<file path="src/rtl/uart_pkg.sv">
// Shared definitions for the memory-mapped UART receive port.
// Optional parity support is selected by the UART_RX_PARITY_EN macro.
package uart_pkg;

    typedef enum logic [2:0] {
        IDLE,
        START,
        DATA,
        PARITY,
        STOP
    } rx_state_e;

    localparam int unsigned ST_VALID   = 0;
    localparam int unsigned ST_OVR     = 1;
    localparam int unsigned ST_FERR    = 2;
    localparam int unsigned ST_PERR    = 3;
    localparam int unsigned ST_CNT_LSB = 8;

    localparam logic ADDR_DATA   = 1'b0;
    localparam logic ADDR_STATUS = 1'b1;

endpackage

</file>
<file path="src/rtl/sync_fifo.sv">
// Single-clock FIFO with registered count/full/empty; DEPTH must be a power of 2.
module sync_fifo #(
    parameter int unsigned WIDTH = 8,
    parameter int unsigned DEPTH = 8
) (
    input  logic                   clk,
    input  logic                   rst_n,
    input  logic                   push,
    input  logic                   pop,
    input  logic [WIDTH-1:0]       din,
    output logic [WIDTH-1:0]       dout,
    output logic                   full,
    output logic                   empty,
    output logic [$clog2(DEPTH):0] count
);
    localparam int unsigned AW = $clog2(DEPTH);
    localparam int unsigned CW = AW + 1;

    logic [WIDTH-1:0] r_mem [DEPTH];
    logic [AW-1:0]    r_wptr;
    logic [AW-1:0]    r_rptr;
    logic [CW-1:0]    r_count;
    logic [CW-1:0]    w_count_nx;
    logic             r_full;
    logic             r_empty;
    logic             w_do_push;
    logic             w_do_pop;

    // A pop frees its slot this cycle, so a full FIFO still takes a simultaneous push.
    assign w_do_pop  = pop && !r_empty;
    assign w_do_push = push && (!r_full || w_do_pop);

    always_comb begin
        w_count_nx = r_count;
        if (w_do_push && !w_do_pop) begin
            w_count_nx = r_count + CW'(1);
        end else if (!w_do_push && w_do_pop) begin
            w_count_nx = r_count - CW'(1);
        end
    end

    always_ff @(posedge clk) begin
        if (!rst_n) begin
            r_wptr  <= '0;
            r_rptr  <= '0;
            r_count <= '0;
            r_full  <= 1'b0;
            r_empty <= 1'b1;
        end else begin
            if (w_do_push) r_wptr <= r_wptr + AW'(1);
            if (w_do_pop)  r_rptr <= r_rptr + AW'(1);
            r_count <= w_count_nx;
            r_full  <= (w_count_nx == CW'(DEPTH));
            r_empty <= (w_count_nx == '0);
        end
    end

    always_ff @(posedge clk) begin
        if (w_do_push) r_mem[r_wptr] <= din;
    end

    assign dout  = r_mem[r_rptr];
    assign full  = r_full;
    assign empty = r_empty;
    assign count = r_count;

endmodule

</file>
<file path="src/rtl/uart_rx_port.sv">
// Memory-mapped 8N1 UART receiver: serial deserialiser, receive FIFO, status word, level irq.
// Define UART_RX_PARITY_EN to add an even-parity bit between data and stop.
module uart_rx_port
    import uart_pkg::*;
#(
    parameter int unsigned CLKS_PER_BIT = 16,
    parameter int unsigned FIFO_DEPTH   = 8
) (
    input  logic        clk,
    input  logic        rst_n,
    input  logic        rx,
    input  logic        re,
    input  logic        addr,
    output logic [31:0] rdata,
    output logic        irq
);
    localparam int unsigned BCW = $clog2(CLKS_PER_BIT);
    localparam int unsigned CW  = $clog2(FIFO_DEPTH) + 1;
    localparam logic [BCW-1:0] BC_HALF = BCW'(CLKS_PER_BIT / 2 - 1);
    localparam logic [BCW-1:0] BC_FULL = BCW'(CLKS_PER_BIT - 1);

    logic            r_rx_meta;
    logic            r_rx_s;
    rx_state_e       r_state,   w_state_nx;
    logic [BCW-1:0]  r_bc,      w_bc_nx;
    logic [2:0]      r_bit_idx, w_bit_idx_nx;
    logic [7:0]      r_shift,   w_shift_nx;
    logic            r_armed,   w_armed_nx;
    logic            w_push;
    logic            w_ferr_set;
    logic            r_ovr;
    logic            r_ferr;
`ifdef UART_RX_PARITY_EN
    logic            r_perr;
    logic            w_perr_set;
    logic            r_par_bad, w_par_bad_nx;
`endif
    logic [31:0]     r_rdata;
    logic            r_irq;
    logic [31:0]     w_status;
    logic            w_pop;
    logic            w_stat_rd;
    logic            w_ovr_set;
    logic [7:0]      w_dout;
    logic            w_full;
    logic            w_empty;
    logic [CW-1:0]   w_count;

    sync_fifo #(
        .WIDTH (8),
        .DEPTH (FIFO_DEPTH)
    ) u_fifo (
        .clk   (clk),
        .rst_n (rst_n),
        .push  (w_push),
        .pop   (w_pop),
        .din   (r_shift),
        .dout  (w_dout),
        .full  (w_full),
        .empty (w_empty),
        .count (w_count)
    );

    // Receive FSM; bc counts clocks within the current bit, samples land mid-bit.
    always_comb begin
        w_state_nx   = r_state;
        w_bc_nx      = r_bc;
        w_bit_idx_nx = r_bit_idx;
        w_shift_nx   = r_shift;
        w_armed_nx   = r_armed;
        w_push       = 1'b0;
        w_ferr_set   = 1'b0;
`ifdef UART_RX_PARITY_EN
        w_perr_set   = 1'b0;
        w_par_bad_nx = r_par_bad;
`endif
        case (r_state)
            IDLE: begin
                if (r_rx_s) begin
                    w_armed_nx = 1'b1;
                end else if (r_armed) begin
                    w_state_nx = START;
                    w_bc_nx    = '0;
                end
            end
            START: begin
                if (r_bc == BC_HALF) begin
                    w_bc_nx = '0;
                    if (!r_rx_s) begin
                        w_state_nx   = DATA;
                        w_bit_idx_nx = 3'd0;
`ifdef UART_RX_PARITY_EN
                        w_par_bad_nx = 1'b0;
`endif
                    end else begin
                        w_state_nx = IDLE;
                    end
                end else begin
                    w_bc_nx = r_bc + BCW'(1);
                end
            end
            DATA: begin
                if (r_bc == BC_FULL) begin
                    w_bc_nx    = '0;
                    w_shift_nx = {r_rx_s, r_shift[7:1]};
                    if (r_bit_idx == 3'd7) begin
`ifdef UART_RX_PARITY_EN
                        w_state_nx = PARITY;
`else
                        w_state_nx = STOP;
`endif
                    end else begin
                        w_bit_idx_nx = r_bit_idx + 3'd1;
                    end
                end else begin
                    w_bc_nx = r_bc + BCW'(1);
                end
            end
`ifdef UART_RX_PARITY_EN
            PARITY: begin
                if (r_bc == BC_FULL) begin
                    w_bc_nx    = '0;
                    w_state_nx = STOP;
                    if ((^r_shift) != r_rx_s) begin
                        w_par_bad_nx = 1'b1;
                        w_perr_set   = 1'b1;
                    end
                end else begin
                    w_bc_nx = r_bc + BCW'(1);
                end
            end
`endif
            STOP: begin
                if (r_bc == BC_FULL) begin
                    w_bc_nx    = '0;
                    w_state_nx = IDLE;
                    if (r_rx_s) begin
`ifdef UART_RX_PARITY_EN
                        w_push = !r_par_bad;
`else
                        w_push = 1'b1;
`endif
                        w_armed_nx = 1'b1;
                    end else begin
                        // Disarm so a held-low break cannot look like a new start bit.
                        w_ferr_set = 1'b1;
                        w_armed_nx = 1'b0;
                    end
                end else begin
                    w_bc_nx = r_bc + BCW'(1);
                end
            end
            default: begin
                w_state_nx = IDLE;
                w_armed_nx = 1'b0;
            end
        endcase
    end

    assign w_pop     = re && (addr == ADDR_DATA) && !w_empty;
    assign w_stat_rd = re && (addr == ADDR_STATUS);
    assign w_ovr_set = w_push && w_full && !w_pop;

    always_comb begin
        w_status                     = '0;
        w_status[ST_VALID]           = !w_empty;
        w_status[ST_OVR]             = r_ovr;
        w_status[ST_FERR]            = r_ferr;
`ifdef UART_RX_PARITY_EN
        w_status[ST_PERR]            = r_perr;
`else
        w_status[ST_PERR]            = 1'b0;
`endif
        w_status[ST_CNT_LSB +: 8]    = 8'(w_count);
    end

    always_ff @(posedge clk) begin
        if (!rst_n) begin
            r_rx_meta <= 1'b1;
            r_rx_s    <= 1'b1;
            r_state   <= IDLE;
            r_bc      <= '0;
            r_bit_idx <= 3'd0;
            r_shift   <= 8'd0;
            r_armed   <= 1'b0;
            r_ovr     <= 1'b0;
            r_ferr    <= 1'b0;
`ifdef UART_RX_PARITY_EN
            r_perr    <= 1'b0;
            r_par_bad <= 1'b0;
`endif
            r_rdata   <= 32'd0;
            r_irq     <= 1'b0;
        end else begin
            r_rx_meta <= rx;
            r_rx_s    <= r_rx_meta;
            r_state   <= w_state_nx;
            r_bc      <= w_bc_nx;
            r_bit_idx <= w_bit_idx_nx;
            r_shift   <= w_shift_nx;
            r_armed   <= w_armed_nx;
            // Sticky flags: a new event in the same cycle as a status read survives the clear.
            r_ovr     <= w_ovr_set  | (r_ovr  & ~w_stat_rd);
            r_ferr    <= w_ferr_set | (r_ferr & ~w_stat_rd);
`ifdef UART_RX_PARITY_EN
            r_perr    <= w_perr_set | (r_perr & ~w_stat_rd);
            r_par_bad <= w_par_bad_nx;
`endif
            if (re) begin
                if (addr == ADDR_STATUS) r_rdata <= w_status;
                else                     r_rdata <= w_empty ? 32'd0 : {24'd0, w_dout};
            end
            r_irq <= !w_empty;
        end
    end

    assign rdata = r_rdata;
    assign irq   = r_irq;

endmodule

</file>
<file path="config.mk">
export PLATFORM = asap7
export DESIGN_NAME = uart_rx_port
export DESIGN_NICKNAME = d
export VERILOG_FILES = /design/src/rtl/uart_pkg.sv /design/src/rtl/sync_fifo.sv /design/src/rtl/uart_rx_port.sv
export SDC_FILE = /design/constraint.sdc
export NUM_CORES = 1
export LEC_CHECK = 0
export ABC_AREA = 1
export BUFFER_PORTS_ARGS = -buffer_cell BUFx2_ASAP7_75t_R
export CORE_MARGIN = 1.5
export CORE_UTILIZATION = 52
export CORNER = WC
export CTS_CLUSTER_SIZE = 30
export DETAILED_ROUTE_END_ITERATION = 7
export GPL_ROUTABILITY_DRIVEN = 1
export PLACE_DENSITY = 0.72
export SETUP_SLACK_MARGIN = 30.0
export SLEW_MARGIN = 0
export SYNTH_ARGS = -nofsm -noshare
export SYNTH_HDL_FRONTEND = slang
export SYNTH_SLANG_ARGS = --single-unit
</file>
<file path="constraint.sdc">
# times in ps, capacitances in fF
create_clock -name clk -period 630 [get_ports clk]
set_input_delay 126 -clock clk [delete_from_list [all_inputs] [get_ports clk]]
set_output_delay 126 -clock clk [all_outputs]
set_load 2 [all_outputs]
</file>
==> reports/metrics.yaml, run 1 <==
status:
  status: "finished clean"
power:
  peakVddDrop_v: 0.001660
  p_per_area_mw_per_mm2: 4898
  p_total_mw: 0.4253
  p_leak_nw: 1153
sta:
  finalHoldViolCount: 0
  max_slew_margin_pct: 29.00
  final.setup.tns_ps: 0
  fin_skew_ps: 7.923
  final_max_slew_viol_count: 0
  max_freq_mhz: 2014
  min_period_over_period_pct: 78.80
  rsz0062_at_grt: "false"
  hold_ws_ps: 42.87
  finalSetupViolCount: 0
  setup_ws_ps: 133.5
  worst_pin_slew_ps: 227.2
  period_minus_slack_ps: 496.5
place:
  hpwl_um: 964.2
  gp_congestion: 0.5402
  dp.cells: 714
  io_buffers: 17
  dp_slack_ps: 113.8
final_layout:
  mostFrequentLayoutCell: "DFFHQNx1"
  layout_common_cells: "DFFHQNx1 (115), AO21x1 (101), NOR2x1 (73), INVx1 (65), NAND2x1 (51)"
  area_delta_synth_final_pct: 7.998
  fillers: 761
  num_antenna_cells: 0
  drive_gt1_share_pct: 20.58
  multi_input_area_sq_um: 38.99
  layout.nets: 648
  regArea_sq_um: 33.53
  finalNonFillerCells: 746
drt:
  drc: 0
  drt-total-wl_um: 1382
  vias: 5096
  wl_per_cell_um: 1.853
  via_per_inst: 6.831
  dr.first_iter.drc_count: 112
  ant_nets: 0
  dr.pass1.iters: 4
setup_path:
  r2r_cells: 8
  cp-start-kind: "flip-flop"
  critPathKind: "flip-flop to flip-flop"
  end_kind: "flip-flop"
  cp_max_fo: 16
  cp.required_ps: 730
  cp.arrival_ps: 596
floorplanning:
  start_util_pct: 53.28
  die_area_sq_um: 238.2
  die_w_um: 15.43
  rows: 45
  core-area_sq_um: 150.9
  die_h_um: 15.43
  io-pin-count: 38
cts:
  root_buffer: "BUFx4"
  cts.sinks: 115
  clock_latency_ps: 122
  ctsResizeCount: 0
  htree_levels: 4
  cts_tree: "built"
  clk_pin_slew_worst_paths_ps: 20
  holdBufCountCts: 0
  numCtsBuffers: 17
  post-cts-setup-buffers: 0
  clockBufferDepth: 2
grt:
  grt_max_degree: 37
  grt_pass1_wl_um: 2271
  grt_usage_pct: 7.317
  grt_overflow: 0
  grt_pass1_vias: 4711
synthesis:
  yosysSeqAreaShare_pct: 41.71
  async_reset_ff_share_pct: 0
  syn-mean-instance-area_sq_um: 0.1260
  yosys_warnings: 1
  yosys_most_used_dff: "DFFHQNx1"
  ys_ff_latch: 115
  syn_inst: 638
  syn_area_sq_um: 80.39
  yosysUniqueCellTypes: 36
job:
  max-cap-violations: 0
min_path:
  whs_path_depth: 2
  hp-class: "input port to flip-flop"
area by class of cell:
class / count / share of cell area [%]
multi-input cells: 396 / 44.90
flip-flops and latches: 115 / 38.62
clock buffers: 29 / 6.583
inverters: 66 / 3.342
well taps: 90 / 3.023
repair buffers: 27 / 2.267
tie cells: 20 / 1.008
clock inverters: 3 / 0.2519
metrics by stage:
| step | utilization, % | area, sq um |
|---|---|---|
| 2_1_floorplan | - | 81.23 |
| 3_3_place_gp | 53.60 | 80.89 |
| 3_5_place_dp | 53.60 | 80.89 |
| 4_1_cts | 57.54 | 86.82 |
| 5_1_grt | 57.54 | 86.82 |
| 6_report | 57.54 | 86.82 |
synthesized netlist by cell type (2+ instances only):
library cell / n / share of area (%)
OA211x2: 13 / 1.9
NAND3x1: 6 / 1.2
OR4x1: 2 / 0.25
AOI21x1: 24 / 3.5
AOI22x1: 2 / 0.36
BUFx3: 7 / 0.76
NOR2x1: 73 / 7.9
OAI21x1: 14 / 2.0
NOR2x2: 4 / 0.73
AO21x2: 16 / 2.0
AO22x1: 4 / 0.65
BUFx2: 49 / 4.4
NAND2x1: 51 / 5.5
DFFHQNx1: 115 / 42
OR2x2: 2 / 0.22
BUFx4f: 2 / 0.29
BUFx12f: 2 / 0.65
NAND2x2: 2 / 0.36
AND3x1: 26 / 2.8
AO21x1: 101 / 11
OA21x2: 17 / 2.2
NOR3x1: 3 / 0.60
INVx1: 66 / 3.6
OR3x1: 12 / 1.3
XOR2x2: 3 / 0.60
AND2x2: 12 / 1.3
state kept, by name, summed over array words and instances (netlist names), 3 cells and up, named ones only:
name	cells
u_fifo.count	4
u_fifo.r_mem	64
r_shift	8
r_bc	4
u_fifo.r_wptr	3
rdata	12
r_bit_idx	3
r_state	3
u_fifo.r_rptr	3
final timing paths:
path / slack (ps) / to / startpoint
setup / recovery: 134 / u_fifo.r_mem[3][7] / r_state[1]
hold / removal: 43 / r_rx_meta / rx
hold reg to reg: 68 / r_rx_s / r_rx_meta
setup reg to reg: 134 / u_fifo.r_mem[3][7] / r_state[1]
metal layers:
layer	up-vias	GRT usage [%]	routed length [um]
M7	-	0	0
M6	0	0	0
M5	0	2.421	30
M4	33	2.793	136
M3	253	13.34	634
M2	2751	17.27	580
M1	2059	-	-
report_power, final:
group / internal, mW / switching, mW
sequential: 0.175 / 0.00226
clock: 0.147 / 0.0687
combinational: 0.0104 / 0.0209
total: 0.332 / 0.0918
logic make-up (layout without fill, tap and decap cells):
kind of cell | count (synthesis) | after routing | synth area share [%]
AND/OR/NAND/NOR | 197 | 197 | 23.32
AO/OA/AOI/OAI | 194 | 194 | 24.21
flip-flops | 115 | 115 | 41.71
other | 1 | 20 | 0.05441
buffers and inverters | 126 | 125 | 9.739
XOR/XNOR | 4 | 4 | 0.7980
adder cells (fa/ha/maj) | 1 | 1 | 0.1632
critical path, cell delays in order (launching register included):
cell      delay [ps]
DFFHQNx1         114
NAND2x2           51
NOR3x2            37
NAND3x2           61
NOR2x2            42
NAND2x2           43
NOR2x2            62
NOR2x1            26
AO21x2            30
Note: power is estimated with default switching activity, not from simulation.
==> run 2, diff against run 1 <==
--- a/config.mk
+++ b/config.mk
@@ -13,7 +13,7 @@
 export CTS_CLUSTER_SIZE = 30
 export DETAILED_ROUTE_END_ITERATION = 7
 export GPL_ROUTABILITY_DRIVEN = 1
-export PLACE_DENSITY = 0.72
+export PLACE_DENSITY = 0.75
 export SETUP_SLACK_MARGIN = 30.0
 export SLEW_MARGIN = 0
 export SYNTH_ARGS = -nofsm -noshare
==> constraint.sdc (replaced) <==
# times in ps, capacitances in fF
create_clock -name clk -period 410 [get_ports clk]
set_input_delay 82 -clock clk [delete_from_list [all_inputs] [get_ports clk]]
set_output_delay 82 -clock clk [all_outputs]
set_load 2 [all_outputs]
==> run 2 against run 1 <==
Compared with the run above: clock power rose by 34%; first-iteration DRC count increased by 6.3%; sequential power up 53%; largest power group unchanged.
==> reports/metrics.yaml, run 2 (synthesized netlist as in run 1, its figures left out) <==
status:
  status: "finished clean"
sta:
  rsz0062_at_grt: "true"
  fin_skew_ps: 7.611  # -0.3127 ps
  final.setup.tns_ps: 0  # unchanged
  finalSetupViolCount: 0  # unchanged
  finalHoldViolCount: 0  # unchanged
  min_period_over_period_pct: 99.83  # +21 points
  max_freq_mhz: 2443  # +21%
  period_minus_slack_ps: 409.3  # -87.15 ps
  max_slew_margin_pct: 51.95  # +23 points
  final_max_slew_viol_count: 0  # unchanged
  worst_pin_slew_ps: 153.8  # -73.43 ps
cts:
  cts.sinks: 115  # unchanged
  cts_tree: "built"
  htree_levels: 4  # unchanged
  clockBufferDepth: 2  # unchanged
  root_buffer: "BUFx4"
  numCtsBuffers: 17  # unchanged
  clock_latency_ps: 121  # about the same
  clk_pin_slew_worst_paths_ps: 20  # about the same
final_layout:
  drive_gt1_share_pct: 31.72  # +11 points
  fillers: 730  # -4.1%
  largest_reg_flops: 64  # unchanged
  area_delta_synth_final_pct: 16.90
  post-route-util_pct: 62.28  # +4.7 points
  mostFrequentLayoutCell: "DFFHQNx1"
  layout.nets: 719  # +11%
  layout_common_cells: "DFFHQNx1 (115), AO21x1 (101), BUFx2 (70), NOR2x1 (65), INVx1 (61)"
  num_antenna_cells: 0  # unchanged
  finalInstanceArea_sq_um: 93.98  # +8.2%
  regMostFlops: "u_fifo.r_mem"
drt:
  wl_m2_um: 602  # +3.8%
  wl_per_cell_um: 1.865  # +0.67%
  drt-total-wl_um: 1520  # +10%
  drc: 0  # unchanged
  route.m4.wl_um: 132  # -2.9%
  dr.first_iter.drc_count: 119  # +6.3%
  ant_nets: 0  # unchanged
  via_per_inst: 6.742  # -1.3%
  dr.pass1.iters: 4  # unchanged
  wl_m3_um: 741  # +17%
  vias: 5495  # +7.8%
grt:
  grt_overflow: 0  # unchanged
  grt_pass1_vias: 5039  # +7.0%
  grt_pass1_wl_um: 2379  # +4.8%
  grt_usage_pct: 7.590  # +0.27 points
  grt_max_degree: 29  # -22%
setup_path:
  cp-start-kind: "flip-flop"
  cp_cell_sequence: "NAND2x2 -> NOR3x2 -> NAND3x2 -> NOR2x2 -> NAND2x2 -> NOR2x2 -> NOR2x1 -> AO21x2"
  cpMaxStageDelayCell: "DFFHQNx1"
  cp.arrival_ps: 508  # -88 ps
  cp_max_fo: 8  # -8
  crit_end: "u_fifo.r_mem[3][4]"
  reg2reg_to: "u_fifo.r_mem[3][4]"
  crit_path_start: "r_state[1]"
  slowest_delay_ps: 92  # -22 ps
  r2r-start: "r_state[1]"
  r2r_cells: 8  # unchanged
  critPathKind: "flip-flop to flip-flop"
  end_kind: "flip-flop"
  cp.required_ps: 508  # -221 ps
  r2r_slack_ps: 0.7  # -133 ps
place:
  place_area_sq_um: 84.87  # +4.9%
  hpwl_um: 1003  # +4.1%
  io_buffers: 17  # unchanged
  gp_congestion: 0.5470  # +1.3%
power:
  peakVddDrop_v: 0.002664  # +61%
  p_per_area_mw_per_mm2: 6692  # +37%
  p_leak_nw: 1346  # +17%
floorplanning:
  die_area_sq_um: 238.2  # unchanged
  rows: 45  # unchanged
  die_w_um: 15.43  # unchanged
  start_util_pct: 53.28  # unchanged
  io-pin-count: 38  # unchanged
  die_h_um: 15.43  # unchanged
  core-area_sq_um: 150.9  # unchanged
min_path:
  hp-class: "input port to flip-flop"
job:
  max-cap-violations: 0  # unchanged
run 2: cell count changes in the layout (fill, tap and decap cells not counted), sizes merged:
cell,before,now
BUF,56,123
INV,69,68
NAND2,53,54
NOR2,77,79
run 2: critical path: cells and delay by family (launching register included):
kind,cells,cell delay (ps)
simple gates,7,260
flops,1,92
compound gates,1,29
run 2: worst min-delay path by stage:
stage / startpoint / slack [ps] / depth (start not counted) / to
after global routing: rst_n / 13 / 3 / r_rx_s
after floorplan: r_rx_meta / 67 / 1 / r_rx_s
after global placement: r_rx_meta / 68 / 1 / r_rx_s
after detailed placement: r_rx_meta / 68 / 1 / r_rx_s
after CTS: rst_n / 16 / 3 / r_rx_s
final: rst_n / 18 / 3 / r_rx_s
run 2: layout make-up:
class	instances	area (sq um)	share of cell area, %
multi-input combinational	399	40.74	43.34
sequential	115	33.53	35.68
timing repair buffer	94	8.121	8.641
clock buffer	29	4.986	5.306
inverter	66	2.974	3.165
tap	90	2.624	2.792
tie	20	0.8748	0.9308
clock inverter	1	0.07290	0.07757
timing repair inverter	1	0.05832	0.06205
run 2: where the power goes:
part	internal (mW)	leakage, nW	total (mW)	switching, mW
combinational	0.0280	903	0.0667	0.0378
sequential	0.269	342	0.273	0.00310
clock	0.190	99.8	0.290	0.0999
run 2: repair_timing:
action | in CTS | in global routing
pin swaps | 14 | 22
resized for setup | 16 | 22
hold buffers | 2 | 0
setup buffers | 16 | 11
cloned | 4 | 4
hold endpoints to repair | 2 | 0
setup endpoints to repair | 69 | 93
run 2: metrics by stage:
stage | setup WS [ps] | hold WS (ps) | instances | power (mW)
after floorplan | -59.23 | 67.36 | 657 | 0.3278
after global placement | -7.670 | 67.92 | 748 | 0.3348
after detailed placement | -16.37 | 68.43 | 748 | 0.3357
after CTS | 1.852 | 15.61 | 800 | 0.6261
after global routing | -15.06 | 12.67 | 815 | 0.6432
final | 0.6903 | 17.66 | 815 | 0.6290
run 2: per-layer routing:
metal | global-route usage [%] | part of all wire, % | vias up
M7 | 0 | 0 | -
M2 | 17.21 | 40 | 2970
M6 | 0 | 0 | 0
M4 | 1.965 | 8.7 | 43
M3 | 15.13 | 49 | 280
M1 | - | - | 2202
M5 | 2.522 | 2.8 | 0
==> run 3, diff against run 2 <==
--- a/config.mk
+++ b/config.mk
@@ -13,6 +13,7 @@
 export CTS_CLUSTER_SIZE = 30
 export DETAILED_ROUTE_END_ITERATION = 7
 export GPL_ROUTABILITY_DRIVEN = 1
+export MAX_ROUTING_LAYER = M5
 export PLACE_DENSITY = 0.75
 export SETUP_SLACK_MARGIN = 30.0
 export SLEW_MARGIN = 0
==> run 3 against run 2 <==
Compared with the run above: fmax shrank 1.6%; die area stayed put; register-to-register slack lost 6 ps; clock-buffer cell count down 3; the run now ends with setup timing unresolved.
==> reports/metrics.yaml, run 3 (synthesized netlist as in run 1, its figures left out) <==
place:
  hpwl_um: 1023  # +2.0%
  dp_slack_ps: -18.93  # -2.563 ps
  gp_congestion: 0.5905  # +8.0%
  place_area_sq_um: 84.90  # about the same
  dp.cells: 749  # +0.13%
  io_buffers: 17  # unchanged
job:
  max-cap-violations: 0  # unchanged
final_layout:
  mostFrequentLayoutCell: "DFFHQNx1"
  layout.nets: 712  # -0.97%
  layout_common_cells: "DFFHQNx1 (115), AO21x1 (101), INVx1 (61), BUFx2 (59), NOR2x1 (57)"
  drive_gt1_share_pct: 32.78  # +1.1 points
  largest_reg_flops: 64  # unchanged
  regMostFlops: "u_fifo.r_mem"
  area_delta_synth_final_pct: 17.54
  finalNonFillerCells: 810  # -0.61%
  finalInstanceArea_sq_um: 94.49  # +0.54%
  num_antenna_cells: 0  # unchanged
sta:
  final.setup.tns_ps: -63.12  # -63.12 ps
  min_period_over_period_pct: 101.4  # +1.6 points
  max_slew_margin_pct: 50.30  # -1.6 points
  final_max_slew_viol_count: 0  # unchanged
  worst_pin_slew_ps: 159.0  # +5.276 ps
  period_minus_slack_ps: 415.8  # +6.462 ps
  fin_skew_ps: 8.060  # +0.4495 ps
  rsz0062_at_grt: "true"
  finalSetupViolCount: 21  # +21
  finalHoldViolCount: 0  # unchanged
  setup_ws_ps: -5.772  # -6.462 ps
  max_freq_mhz: 2405  # -1.6%
min_path:
  min_from: "rst_n"
  hp-class: "input port to flip-flop"
cts:
  cts_tree: "built"
  clock_latency_ps: 124  # +3 ps
  cts.sinks: 115  # unchanged
  numCtsBuffers: 17  # unchanged
  clk_pin_slew_worst_paths_ps: 21  # about the same
  clockBufferDepth: 2  # unchanged
  root_buffer: "BUFx4"
  htree_levels: 4  # unchanged
setup_path:
  cp_max_fo: 8  # unchanged
  cp.arrival_ps: 516  # +8 ps
  critPathKind: "flip-flop to flip-flop"
  cp-start-kind: "flip-flop"
  crit_path_start: "r_state[0]"
  cp.required_ps: 510  # about the same
  end_kind: "flip-flop"
  r2r-start: "r_state[0]"
status:
  status: "complete, but fails checks"
  failed_checks: "setup timing"
floorplanning:
  start_util_pct: 53.28  # unchanged
  die_h_um: 15.43  # unchanged
  io-pin-count: 38  # unchanged
  rows: 45  # unchanged
  core-area_sq_um: 150.9  # unchanged
  die_area_sq_um: 238.2  # unchanged
  die_w_um: 15.43  # unchanged
grt:
  grt_pass1_vias: 5053  # +0.28%
  grt_pass1_wl_um: 2346  # -1.4%
  grt_overflow: 0  # unchanged
  grt_max_degree: 22  # -24%
  grt_usage_pct: 9.821  # +2.2 points
power:
  p_total_mw: 0.6332  # +0.67%
  p_per_area_mw_per_mm2: 6701  # +0.12%
  p_leak_nw: 1361  # +1.1%
  peakVddDrop_v: 0.001920  # -28%
drt:
  wl_per_cell_um: 1.940  # +4.0%
  vias: 5478  # -0.31%
  drt-total-wl_um: 1571  # +3.4%
  drc: 0  # unchanged
  dr.pass1.iters: 3  # -1
  ant_nets: 0  # unchanged
  dr.first_iter.drc_count: 118  # -0.84%
  via_per_inst: 6.763  # +0.31%
run 3: cell count changes in the layout (fill, tap and decap cells not counted), moves of 2 or more:
cell / before / now
BUFx4f: 7 / 5
BUFx6f: 7 / 10
INVx3: 2 / 7
BUFx2: 70 / 59
NOR2x1: 65 / 57
NOR2x2: 14 / 22
AND3x1: 22 / 20
run 3: per-stage QoR:
step | hold WS [ps] | util (%)
2_1_floorplan | 67.36 | -
3_3_place_gp | 67.91 | 56.26
3_5_place_dp | 67.76 | 56.26
4_1_cts | 14.31 | 60.68
5_1_grt | 12.67 | 62.62
6_report | 15.62 | 62.62
run 3: where the power goes:
part	internal, mW	switching, mW	leakage, nW
Combinational	0.0283	0.0380	917
Clock	0.186	0.107	101
Sequential	0.269	0.00299	342
run 3: path summary, 6_finish.rpt:
| path | to | slack (ps) | cells past startpoint |
|---|---|---|---|
| setup / recovery | u_fifo.r_mem[5][5] | -6 | 9 |
| hold / removal | r_rx_s | 16 | 3 |
| setup reg to reg | u_fifo.r_mem[5][5] | -6 | 9 |
| hold reg to reg | r_rx_s | 68 | 1 |
run 3: worst max-delay path, cell delays in order, from the launching register on:
cell and delay (ps):
DFFHQNx1 91, NAND2x2 42, NOR3x2 33, NAND3x2 37, NOR2x2 31, BUFx3 37, AND3x4 39, BUFx12f 35
NOR2x2 16, AO21x1 24
run 3: final cells by class:
class,instances,area [sq um]
tie cells,20,0.8748
clock inverters,6,0.4374
fillers,718,56.41
well taps,90,2.624
multi-input cells,399,41.39
repair buffers,88,7.932
clock buffers,26,4.724
flip-flops and latches,115,33.53
inverters,66,2.974
run 3: layer usage:
metal / track usage [%] / part of all wire, % / wire length (um) / vias to the layer above
M3: 14.65 / 50 / 791 / 242
M1: - / - / - / 2190
M4: 2.306 / 8.0 / 126 / 30
M7: - / 0 / 0 / -
M5: 2.455 / 2.2 / 34 / 0
M2: 17.40 / 39 / 618 / 3016
M6: - / 0 / 0 / 0
run 3: timing repair:
| item | 4_1_cts | 5_1_grt |
|---|---|---|
| gates resized for setup | 13 | 40 |
| cloned | 2 | 5 |
| hold endpoints to repair | 2 | 0 |
| setup buffers | 12 | 8 |
| pin swaps | 7 | 17 |
| endpoints found under the setup margin | 75 | 94 |
| hold buffers | 2 | 0 |
